==> src/rtl/packer_pkg.sv <==
// Shared types and helpers for the width_packer block.
package packer_pkg;

  localparam int unsigned PACKER_IN_WIDTH = 8;
  localparam int unsigned PACKER_RATIO    = 4;

  // Width of the lane counter for a given lanes-per-word ratio.
  function automatic int unsigned cnt_width(input int unsigned ratio);
    return (ratio < 2) ? 1 : $clog2(ratio);
  endfunction

  // Output word bundle carried through the output holding register.
  typedef struct packed {
    logic [PACKER_IN_WIDTH*PACKER_RATIO-1:0] data;
    logic [PACKER_RATIO-1:0]                 keep;
    logic                                    last;
  } out_word_t;

endpackage

==> src/rtl/width_packer_out_slice.sv <==
// Single-entry valid/ready holding register for the packed output word.
module out_slice
  import packer_pkg::*;
(
  input  logic      clk,
  input  logic      reset,
  input  logic      load_c,
  input  out_word_t word_in,
  input  logic      out_rdy,
  output logic      out_val,
  output out_word_t word_out
);

  // Load a new word, drain on ready, otherwise hold.
  always_ff @(posedge clk or posedge reset) begin
    if (reset) begin
      out_val  <= 1'b0;
      word_out <= '0;
    end else if (load_c) begin
      out_val  <= 1'b1;
      word_out <= word_in;
    end else if (out_rdy) begin
      out_val  <= 1'b0;
    end
  end

endmodule

==> src/rtl/width_packer.sv <==
// Packs RATIO narrow beats into one wide word with per-lane keep and last.
// Optional idle flush of partial words: define PACKER_IDLE_FLUSH_EN.
// Bundle widths follow the packer_pkg defaults for IN_WIDTH and RATIO.
module width_packer
  import packer_pkg::*;
#(
  parameter int unsigned IN_WIDTH    = PACKER_IN_WIDTH,
  parameter int unsigned RATIO       = PACKER_RATIO,
  parameter int unsigned IDLE_CYCLES = 16
) (
  input  logic                      clk,
  input  logic                      reset,
  input  logic [IN_WIDTH-1:0]       data_in,
  input  logic                      data_in_val,
  input  logic                      data_in_last,
  output logic                      data_in_rdy,
  output logic [IN_WIDTH*RATIO-1:0] data_out,
  output logic [RATIO-1:0]          data_out_keep,
  output logic                      data_out_last,
  output logic                      data_out_val,
  input  logic                      data_out_rdy
);

  localparam int unsigned CW = cnt_width(RATIO);
  localparam int unsigned WW = IN_WIDTH * RATIO;

  logic [WW-1:0]    acc_q, acc_d;
  logic [RATIO-1:0] keep_q, keep_d;
  logic [CW-1:0]    cnt_q, cnt_d;
  logic             pend_q, pend_d;
  logic             pend_last_q, pend_last_d;

  logic             accept_c;
  logic             out_free_c;
  logic             complete_c;
  logic             flush_c;
  logic             load_c;
  logic [WW-1:0]    beat_data_c;
  logic [RATIO-1:0] beat_keep_c;
  out_word_t        load_word_c;
  out_word_t        out_word;

  // Input is blocked only while a finished word waits for the output register.
  assign data_in_rdy = !pend_q && !reset;
  assign accept_c    = data_in_val && data_in_rdy;
  assign out_free_c  = !data_out_val || data_out_rdy;
  assign complete_c  = accept_c && ((cnt_q == CW'(RATIO - 1)) || data_in_last);

  // Accumulator image with the incoming beat written into lane cnt.
  always_comb begin
    beat_data_c = acc_q;
    beat_keep_c = keep_q;
    for (int unsigned k = 0; k < RATIO; k++) begin
      if (cnt_q == CW'(k)) begin
        beat_data_c[k*IN_WIDTH +: IN_WIDTH] = data_in;
        beat_keep_c[k]                      = 1'b1;
      end
    end
  end

`ifdef PACKER_IDLE_FLUSH_EN
  localparam int unsigned IW = $clog2(IDLE_CYCLES + 1);

  logic [IW-1:0] idle_q, idle_d;

  // Idle counter: cleared by any accepted beat, counts while a partial word sits.
  always_comb begin
    idle_d  = idle_q;
    flush_c = 1'b0;
    if (accept_c) begin
      idle_d = '0;
    end else if ((cnt_q != '0) && !pend_q) begin
      if (idle_q == IW'(IDLE_CYCLES)) begin
        flush_c = 1'b1;
      end else begin
        idle_d = idle_q + IW'(1);
      end
    end
  end

  // Idle counter register.
  always_ff @(posedge clk or posedge reset) begin
    if (reset) begin
      idle_q <= '0;
    end else begin
      idle_q <= idle_d;
    end
  end
`else
  assign flush_c = 1'b0;
`endif

  // Next-state for accumulator, lane count and pending word; selects output load.
  always_comb begin
    acc_d            = acc_q;
    keep_d           = keep_q;
    cnt_d            = cnt_q;
    pend_d           = pend_q;
    pend_last_d      = pend_last_q;
    load_c           = 1'b0;
    load_word_c.data = acc_q;
    load_word_c.keep = keep_q;
    load_word_c.last = pend_last_q;

    if (pend_q) begin
      if (data_out_rdy) begin
        load_c      = 1'b1;
        acc_d       = '0;
        keep_d      = '0;
        cnt_d       = '0;
        pend_d      = 1'b0;
        pend_last_d = 1'b0;
      end
    end else if (complete_c || flush_c) begin
      if (complete_c) begin
        load_word_c.data = beat_data_c;
        load_word_c.keep = beat_keep_c;
        load_word_c.last = data_in_last;
      end else begin
        load_word_c.last = 1'b0;
      end
      if (out_free_c) begin
        load_c = 1'b1;
        acc_d  = '0;
        keep_d = '0;
        cnt_d  = '0;
      end else begin
        acc_d       = load_word_c.data;
        keep_d      = load_word_c.keep;
        pend_d      = 1'b1;
        pend_last_d = load_word_c.last;
      end
    end else if (accept_c) begin
      acc_d  = beat_data_c;
      keep_d = beat_keep_c;
      cnt_d  = cnt_q + CW'(1);
    end
  end

  // Accumulator state registers.
  always_ff @(posedge clk or posedge reset) begin
    if (reset) begin
      acc_q       <= '0;
      keep_q      <= '0;
      cnt_q       <= '0;
      pend_q      <= 1'b0;
      pend_last_q <= 1'b0;
    end else begin
      acc_q       <= acc_d;
      keep_q      <= keep_d;
      cnt_q       <= cnt_d;
      pend_q      <= pend_d;
      pend_last_q <= pend_last_d;
    end
  end

  out_slice u_out_slice (
    .clk      (clk),
    .reset    (reset),
    .load_c   (load_c),
    .word_in  (load_word_c),
    .out_rdy  (data_out_rdy),
    .out_val  (data_out_val),
    .word_out (out_word)
  );

  assign data_out      = out_word.data;
  assign data_out_keep = out_word.keep;
  assign data_out_last = out_word.last;

endmodule

==> config.mk <==
export PLATFORM = ihp-sg13g2
export DESIGN_NAME = width_packer
export DESIGN_NICKNAME = d
export VERILOG_FILES = /design/src/rtl/packer_pkg.sv /design/src/rtl/width_packer_out_slice.sv /design/src/rtl/width_packer.sv
export SDC_FILE = /design/constraint.sdc
export NUM_CORES = 1
export LEC_CHECK = 0
export ABC_CLOCK_PERIOD_IN_PS = 2200
export BUFFER_PORTS_ARGS = -buffer_cell sg13g2_buf_2
export CAP_MARGIN = 5
export CORE_ASPECT_RATIO = 0.9
export CORE_MARGIN = 22
export CORE_UTILIZATION = 58
export DETAILED_ROUTE_END_ITERATION = 6
export GPL_ROUTABILITY_DRIVEN = 0
export PLACE_DENSITY_LB_ADDON = 0.2
export SYNTH_ARGS = -nofsm -noshare
export SYNTH_HDL_FRONTEND = slang
export SYNTH_SLANG_ARGS = --single-unit
==> constraint.sdc <==
create_clock -name clk -period 2.2 [get_ports clk]
set_input_delay 0.11 -clock clk [delete_from_list [all_inputs] [get_ports clk]]
set_output_delay 0.11 -clock clk [all_outputs]
set_load 0.01 [all_outputs]
==> results of run 1 <==
## sequential cells by signal, indices dropped and copies added, names as in the netlist
name and flops:
acc_q 32, pend_q 1, u_out_slice.out_val 1, pend_last_q 1, u_out_slice.word_out 37, cnt_q 2, keep_q 4
## where the power goes
part | internal (mW) | switching (mW)
Sequential | 2.84 | 0.258
Clock | 0.551 | 0.353
Combinational | 0.656 | 0.791
Total | 4.05 | 1.40
## critical path, stage by stage (launching register included)
cell	delay, ns
dfrbpq_1	0.22
or2_1	0.18
nor4_2	0.22
buf_1	0.20
buf_1	0.18
buf_1	0.17
buf_1	0.18
a221oi_1	0.11
## final timing paths
kind | to | depth (start not counted)
worst max register to register | u_out_slice.word_out[16] | 7
max in group asynchronous | cnt_q[0] | 5
min in group asynchronous | pend_q | 2
worst min-delay path | u_out_slice.word_out[0] | 3
worst min register to register | keep_q[1] | 2
worst max-delay path | u_out_slice.word_out[16] | 7
## routing by layer
| layer | track usage | routed length, um |
|---|---|---|
| Metal2 | 0.1998 | 7045 |
| Metal4 | 0.001536 | 548 |
| Metal3 | 0.1281 | 6062 |
| Metal5 | 0 | 9 |
## layout make-up
class	instances	area, um2
sequential	78	3821
fill	580	3810
multi-input combinational	310	2881
timing repair buffer	105	872.7
clock buffer	17	391.9
inverter	39	214.1
clock inverter	2	10.89
## logic make-up after synthesis
| kind of cell | share of synthesized area |
|---|---|
| AO/OA/AOI/OAI | 0.1669 |
| buffers and inverters | 0.07719 |
| AND/OR/NAND/NOR | 0.2198 |
| multiplexers | 0.009993 |
| flip-flops | 0.5261 |
## placed cells by master (no fill, tap or decap), types with 4 or more instances in the layout
cell type	Yosys	routed
buf_8	6	16
buf_2	13	51
dfrbpq_1	78	78
inv_1	38	40
a21oi_1	6	6
nor3_1	9	9
a221oi_1	32	32
nor2_1	68	68
nand2b_1	7	7
o21ai_1	72	72
nand2_1	35	35
buf_1	10	52
and2_1	35	35
mux2_1	4	4
nor2b_1	26	26
## timing repair
item                                    in CTS  in global routing
hold endpoints to repair                     2                  0
hold buffers                                 2                  0
endpoints found under the setup margin       0                  0
## metrics by stage
step / hold WS [ns] / instance area (um2) / utilization / setup WS (ns) / power (mW)
after detailed placement: 0.2761 / 7757 / 0.6463 / 0.6256 / 4.573
after global routing: 0.04510 / 8192 / 0.6825 / 0.4762 / 5.768
final: 0.04993 / 8192 / 0.6825 / 0.6033 / 5.450
after floorplan: 0.2154 / 7263 / - / 0.5276 / 4.043
after CTS: 0.03677 / 8192 / 0.6825 / 0.6136 / 5.492
after global placement: 0.2704 / 7757 / 0.6463 / 0.6947 / 4.522
==> metrics.csv, run 1 <==
metric;value;unit
cell row count;27;
Via-to-Cell Ratio;6.220;
Setup violations, final;0;
startpoint types;register;
Skew-Pair Late Insertion Delay;0.34;ns
peak supply drop;15060;uV
Die Y-Extent;150.2;um
Final #Nets;564;
wire length per cell;24.80;um
DR iter-0 viols;238;
DP HPWL;10.66;mm
number of global-route vias before repair;3475;
CTS Buf Count;17;
post-layout minimum cycle time;1.597;ns
period utilization;0.7258;
Ys Warns;1;
most frequent cell after synthesis;dfrbpq_1;
number of antenna-violating nets in the routed design;0;
via count;3427;
Yosys reg bits;78;
syn_area_per_cell;15.89;um2
Finished Layout Cells;551;
CTS Root Cell;buf_4;
synth unique cells;27;
fraction of layout cells with a size suffix above 1;0.1361;
Arrival @ worst endpoint;1.80;ns
final hold vios;0;
clock tree buffer depth;2;
total global routing overflow;0;
H-Tree Depth;4;
CTS resizes;0;
violated checks;fanout limit;
worst hold start;data_in_val;
top post-synthesis cells by area;dfrbpq_1 (53%), o21ai_1 (9.0%), nor2_1 (6.8%);
crit path kind;reg -> reg;
I/O pin cnt;52;
die width;162.0;um
max-cap violations;0;
setup TNS;0;ns
Worst Setup End Kind;register;
IO buf count;51;
# clock sinks;78;
CP Launch Point;pend_q;
Core Box Area;0.01200;mm2
post-synthesis sequential area ratio;0.5261;
clock slew at reported path FFs;0.03;ns
Tapcells;0;
setup slack, reg-to-reg;0.60;ns
final WL;13.67;mm
largest net degree at the start of global routing;17;
top post-synthesis cells by count;dfrbpq_1 (78), o21ai_1 (72), nor2_1 (68), inv_1 (38);
top_reg_cell synth;dfrbpq_1;
top cell type by total area after synthesis;dfrbpq_1;
synthesized area;0.007263;mm2
Tightest Pin Transition;0.4383;ns
leak pwr;289.1;nW
max-slew violations;0;
post-CTS setup buffer count;0;
Synth-to-Final Area Change;12.79;%
Post-Syn Nets;470;
TritonCTS clock tree;built;
min-delay worst type;in -> reg;
max-fanout violation count;1;
status;finished with violations;
unrepaired setup endpoints after global routing;no;
DR DRC count;0;
dpl cells;530;
Crit Path Max Fanout;8;
worst path required time;2.40;ns
Worst Skew;0.004761;ns
Power per Cell Area;665.3;mW/mm2
n_diodes;0;
die area;0.02432;mm2
gr usage total;0.07999;
first-pass GRT wire length;21.93;mm
Initial Utilization;0.6051;
share of the synthesized area in the top cell type;0.5261;
Crit Reg-Reg Startpoint;pend_q;
Highest Clock Rate;0.6263;GHz
Initial DRT Pass Iterations;4;
post-synthesis cell count;457;
initial antenna violation count;0;
Slew HR;0.8252;
No activity file was read; power rests on OpenSTA's default activity.
==> inputs of run 2 (changes only) <==
--- a/config.mk
+++ b/config.mk
@@ -5,12 +5,12 @@
 export SDC_FILE = /design/constraint.sdc
 export NUM_CORES = 1
 export LEC_CHECK = 0
-export ABC_CLOCK_PERIOD_IN_PS = 2200
+export ABC_CLOCK_PERIOD_IN_PS = 1310
 export BUFFER_PORTS_ARGS = -buffer_cell sg13g2_buf_2
 export CAP_MARGIN = 5
 export CORE_ASPECT_RATIO = 0.9
 export CORE_MARGIN = 22
-export CORE_UTILIZATION = 58
+export CORE_UTILIZATION = 52
 export DETAILED_ROUTE_END_ITERATION = 6
 export GPL_ROUTABILITY_DRIVEN = 0
 export PLACE_DENSITY_LB_ADDON = 0.2
==> constraint.sdc (replaced) <==
create_clock -name clk -period 1.31 [get_ports clk]
set_input_delay 0.0655 -clock clk [delete_from_list [all_inputs] [get_ports clk]]
set_output_delay 0.0655 -clock clk [all_outputs]
set_load 0.01 [all_outputs]
==> metrics.csv, run 2 (synthesized netlist as in run 1, its figures left out) <==
metric;value;unit;change
max-fanout violation count;1;;unchanged
Tightest Pin Transition;0.3641;ns;-0.07414 ns
status;finished with violations;;
most flop-heavy register;u_out_slice.word_out;;
Setup violations, final;0;;unchanged
wire length on Metal4;407;um;-26%
DR iter-0 viols;195;;-18%
post-CTS setup buffer count;0;;unchanged
Arrival @ worst endpoint;1.42;ns;-0.38 ns
number of antenna-violating nets in the routed design;0;;unchanged
period utilization;0.9238;;+0.1980
total global routing overflow;0;;unchanged
leak pwr;378.4;nW;+31%
final WL;14.62;mm;+7.0%
Tapcells;0;;unchanged
n_diodes;0;;unchanged
fraction of layout cells with a size suffix above 1;0.1634;;+0.02733
final hold vios;0;;unchanged
Skew-Pair Late Insertion Delay;0.33;ns;about the same
worst path required time;1.52;ns;-0.88 ns
DR DRC count;0;;unchanged
total power;9.238;mW;+70%
routed wl Metal3;6.830;mm;+13%
Largest register FFs;37;;unchanged
min-delay worst type;in -> reg;;
Final #Nets;582;;+3.2%
first-pass GRT wire length;23.20;mm;+5.8%
Worst Setup End Kind;register;;
TritonCTS clock tree;built;;
critical-path cell list;buf_1 > nor2b_1 > buf_2 > buf_1 > nor2b_1 > o21ai_1 > o21ai_1;;
Util after Layout;0.6148;;-0.06771
H-Tree Depth;4;;unchanged
post-layout minimum cycle time;1.210;ns;-0.3866 ns
IO buf count;51;;unchanged
Initial Utilization;0.5330;;-0.07219
Slew HR;0.8548;;+0.02957
unrepaired setup endpoints after global routing;no;;
Via-to-Cell Ratio;6.163;;-0.90%
Worst Skew;0.003488;ns;-0.001272 ns
setup TNS;0;ns;unchanged
Critical Path Slowest Stage Cell;dfrbpq_1;;
via count;3507;;+2.3%
Core Box Area;0.01363;mm2;+14%
# clock sinks;78;;unchanged
Highest Clock Rate;0.8264;GHz;+32%
die area;0.02632;mm2;+8.2%
Initial DRT Pass Iterations;4;;unchanged
Max stage delay on crit path;0.23;ns;about the same
initial antenna violation count;0;;unchanged
Power per Cell Area;1103;mW/mm2;+66%
most frequent cells in the layout;dfrbpq_1 (78), o21ai_1 (72), nor2_1 (68);;
startpoint types;register;;
I/O pin cnt;52;;unchanged
clock tree buffer depth;2;;unchanged
die width;168.6;um;+4.1%
clock slew at reported path FFs;0.03;ns;about the same
Die Y-Extent;156.1;um;+4.0%
DP HPWL;11.21;mm;+5.2%
max-cap violations;0;;unchanged
max-slew violations;0;;unchanged
gr usage total;0.07721;;-0.002778
largest registers;u_out_slice.word_out x37, acc_q x32, keep_q x4;;
violated checks;fanout limit;;
peak supply drop;38070;uV;+150%
WL Metal2;7.379;mm;+4.7%
wire length per cell;25.69;um;+3.6%
CTS Root Cell;buf_4;;
crit path kind;reg -> reg;;
CTS Buf Count;17;;unchanged
cell row count;29;;+7.4%
leading cell type in the layout, fill and taps excluded;dfrbpq_1;;
Crit Path Max Fanout;8;;unchanged
Synth-to-Final Area Change;15.36;%;
number of global-route vias before repair;3653;;+5.1%
largest net degree at the start of global routing;17;;unchanged
[run 2: cell count changes in the layout (fill, tap and decap cells not counted)]
cell and delta:
dlygate4sd3_1 +1, inv_1 -1, buf_8 +1, buf_2 +16, inv_2 +1
[run 2: path summary, 6_finish.rpt]
| path | from | to | slack (ns) | depth (start not counted) |
|---|---|---|---|---|
| max in group asynchronous | reset | u_out_slice.word_out[5] | 0.44 | 5 |
| min in group asynchronous | reset | acc_q[24] | 0.33 | 3 |
| setup / recovery | cnt_q[1] | acc_q[9] | 0.1 | 7 |
| hold / removal | data_in_val | u_out_slice.word_out[0] | 0.01 | 3 |
| hold reg to reg | acc_q[30] | acc_q[30] | 0.28 | 2 |
| setup reg to reg | cnt_q[1] | acc_q[9] | 0.1 | 7 |
[run 2: final cells by class]
type	instances	area (um2)
Sequential cell	78	3821
Fill cell	717	5249
Inverter	39	215.9
Clock inverter	2	10.89
Multi-Input combinational cell	310	2881
Clock buffer	17	391.9
Timing Repair Buffer	123	1058
[run 2: critical path, delay by kind of cell (launching register included)]
family | cells | cell delay [ns]
compound gates | 2 | 0.18
buf+inv | 3 | 0.42
flops | 1 | 0.23
simple gates | 2 | 0.25
[run 2: through the flow]
step | hold WS, ns | instances | setup WS, ns | instance area (um2)
3_3_place_gp | 0.2713 | 547 | 0.1291 | 7925
3_5_place_dp | 0.2757 | 547 | 0.06161 | 7925
4_1_cts | 0.0007555 | 569 | 0.03708 | 8377
6_report | 0.009704 | 569 | 0.09986 | 8379
2_1_floorplan | 0.1709 | 457 | 0.2684 | 7265
5_1_grt | 0.007035 | 569 | 0.006214 | 8379
[run 2: per-layer routing]
metal   vias up  share of wire  GRT usage
Metal2     1613           0.50     0.1901
Metal3       69           0.47     0.1258
Metal5        -              0          0
Metal4        0          0.028  0.0007042
Metal1     1825              -          -
[run 2: report_power, final]
group | switching, mW | internal, mW
combinational | 1.37 | 1.15
clock | 0.618 | 0.924
sequential | 0.411 | 4.77
total | 2.40 | 6.84
[run 2: repair_timing]
action                                  CTS  global route
resized for setup                         0             1
hold buffers                              3             0
hold endpoints to repair                  3             0
endpoints found under the setup margin    0             8
==> inputs of run 3 (changes only) <==
--- a/config.mk
+++ b/config.mk
@@ -5,12 +5,13 @@
 export SDC_FILE = /design/constraint.sdc
 export NUM_CORES = 1
 export LEC_CHECK = 0
-export ABC_CLOCK_PERIOD_IN_PS = 1310
+export ABC_CLOCK_PERIOD_IN_PS = 1400
 export BUFFER_PORTS_ARGS = -buffer_cell sg13g2_buf_2
 export CAP_MARGIN = 5
 export CORE_ASPECT_RATIO = 0.9
 export CORE_MARGIN = 22
-export CORE_UTILIZATION = 52
+export CORE_UTILIZATION = 49
+export CTS_CLUSTER_SIZE = 8
 export DETAILED_ROUTE_END_ITERATION = 6
 export GPL_ROUTABILITY_DRIVEN = 0
 export PLACE_DENSITY_LB_ADDON = 0.2
==> constraint.sdc (replaced) <==
create_clock -name clk -period 1.4 [get_ports clk]
set_input_delay 0.07 -clock clk [delete_from_list [all_inputs] [get_ports clk]]
set_output_delay 0.07 -clock clk [all_outputs]
set_load 0.01 [all_outputs]
==> metrics.csv, run 3 (synthesized netlist as in run 1, its figures left out) <==
metric;value;unit;change
startpoint types;register;;
Tapcells;0;;unchanged
total global routing overflow;0;;unchanged
Reg2Reg Capture Point;acc_q[25];;
period utilization;0.9134;;-0.01040
unrepaired setup endpoints after global routing;no;;
# clock sinks;78;;unchanged
Skew-Pair Late Insertion Delay;0.33;ns;about the same
first-pass GRT wire length;22.56;mm;-2.7%
min-delay worst type;in -> reg;;
Arrival @ worst endpoint;1.49;ns;+0.07 ns
max-cap violations;0;;unchanged
Crit Reg-Reg Startpoint;pend_q;;
final WL;14.29;mm;-2.3%
hold slack;0.07647;ns;+0.06677 ns
Setup violations, final;0;;unchanged
post-layout minimum cycle time;1.279;ns;+0.06859 ns
Worst Skew;0.002958;ns;-0.0005300 ns
Slew HR;0.8865;;+0.03168
n_diodes;0;;unchanged
Highest Clock Rate;0.7820;GHz;-5.4%
clock tree buffer depth;2;;unchanged
DP HPWL;11.20;mm;-0.10%
clock slew at reported path FFs;0.03;ns;about the same
crit path kind;reg -> reg;;
Final #Nets;581;;-0.17%
fraction of layout cells with a size suffix above 1;0.1479;;-0.01556
IO buf count;51;;unchanged
CTS Root Cell;buf_4;;
CP Launch Point;pend_q;;
peak supply drop;15720;uV;-59%
CTS Buf Count;17;;unchanged
die width;172.3;um;+2.2%
CP endpoint;acc_q[25];;
critical-path cell list;or2_1 > nor4_2 > or2_1 > buf_1 > o21ai_1;;
Finished Layout Cells;568;;-0.18%
Crit Path Max Fanout;8;;unchanged
Critical Path Slowest Stage Cell;nor4_2;;
Synth-to-Final Area Change;15.04;%;
leading cell type in the layout, fill and taps excluded;dfrbpq_1;;
critical path depth;5;;-2
most flop-heavy register;u_out_slice.word_out;;
number of global-route vias before repair;3588;;-1.8%
gr usage total;0.07248;;-0.004729
H-Tree Depth;4;;unchanged
Tightest Pin Transition;0.2847;ns;-0.07944 ns
DR DRC count;0;;unchanged
Largest register FFs;37;;unchanged
I/O pin cnt;52;;unchanged
cell mode on critical path;or2_1;;
setup slack, reg-to-reg;0.12;ns;+0.02 ns
Die Y-Extent;159.5;um;+2.2%
leak pwr;427.8;nW;+13%
setup TNS;0;ns;unchanged
most frequent cells in the layout;dfrbpq_1 (78), o21ai_1 (72), nor2_1 (68);;
largest net degree at the start of global routing;17;;unchanged
Worst Setup End Kind;register;;
CTS resizes;0;;unchanged
worst reg-to-reg path cell count;5;;-2
final hold vios;0;;unchanged
Util after Layout;0.5749;;-0.03993
final worst slack;0.1213;ns;+0.02141 ns
Initial DRT Pass Iterations;4;;unchanged
violated checks;fanout limit;;
number of antenna-violating nets in the routed design;0;;unchanged
Via-to-Cell Ratio;6.079;;-1.4%
initial antenna violation count;0;;unchanged
Critical path buffers and inverters;1;;-2
dpl cells;546;;-0.18%
Core Box Area;0.01453;mm2;+6.6%
wire length per cell;25.15;um;-2.1%
max-slew violations;0;;unchanged
Max stage delay on crit path;0.27;ns;+0.04 ns
max-fanout violation count;1;;unchanged
largest registers;u_out_slice.word_out x37, acc_q x32, keep_q x4;;
Top delay family on crit path;simple AND/OR/NAND/NOR gates;;
worst path required time;1.61;ns;+0.09 ns
Power per Cell Area;1036;mW/mm2;-6.1%
DR iter-0 viols;208;;+6.7%
status;finished with violations;;
die area;0.02749;mm2;+4.4%
cell row count;30;;+3.4%
via count;3453;;-1.5%
TritonCTS clock tree;built;;
DP Worst Slack;0.1223;ns;+0.06069 ns
Initial Utilization;0.4998;;-0.03320
==> run 3: changes by cell type in the layout (fill, tap and decap cells not counted), sizes merged <==
cell	before	now
buf	137	136
==> run 3: worst reg2reg max path, stage delays in order (launching register included) <==
cell and delay (ns):
dfrbpq_1 0.18, or2_1 0.16, nor4_2 0.27, or2_1 0.25, buf_1 0.19, o21ai_1 0.10
==> run 3: cell type report <==
cell class,instances,area (um2)
timing repair buffer,122,1034
fill,821,6178
sequential,78,3821
clock buffer,17,391.9
clock inverter,2,10.89
inverter,39,215.9
multi-input combinational,310,2881
==> run 3: routing by layer <==
layer	share of wire	vias to the layer above	GRT usage	wire, um
Metal1	-	1819	-	-
Metal2	0.50	1575	0.1682	7170
Metal3	0.48	57	0.1255	6871
Metal4	0.017	2	0	240
Metal5	0.00035	-	0	5
==> run 3: timing repair <==
item,4_1_cts,5_1_grt
setup buffers,0,0
hold buffers,2,1
hold endpoints to repair,2,5
==> run 3: where the power goes <==
| part | switching [mW] | internal (mW) |
|---|---|---|
| sequential | 0.377 | 4.46 |
| clock | 0.577 | 0.865 |
| combinational | 1.28 | 1.09 |
| total | 2.24 | 6.42 |
==> run 3: worst min path at each step <==
| stage | start | endpoint | slack [ns] | depth (start not counted) |
|---|---|---|---|---|
| 3_3_place_gp | acc_q[29] | acc_q[29] | 0.27 | 2 |
| 3_5_place_dp | keep_q[3] | keep_q[3] | 0.27 | 2 |
| 5_1_grt | data_in[5] | u_out_slice.word_out[26] | 0.07 | 4 |
| 6_report | data_in[5] | u_out_slice.word_out[26] | 0.08 | 4 |
| 4_1_cts | reset | cnt_q[1] | 0.008 | 2 |
| 2_1_floorplan | data_in_last | pend_last_q | 0.18 | 2 |
==> run 3: stage by stage <==
stage,area [um2],total power [mW]
finish,8355,8.652
global route,8355,9.126
CTS,8339,8.714
detailed placement,7904,7.265
global placement,7904,7.201
floorplan,7265,6.346
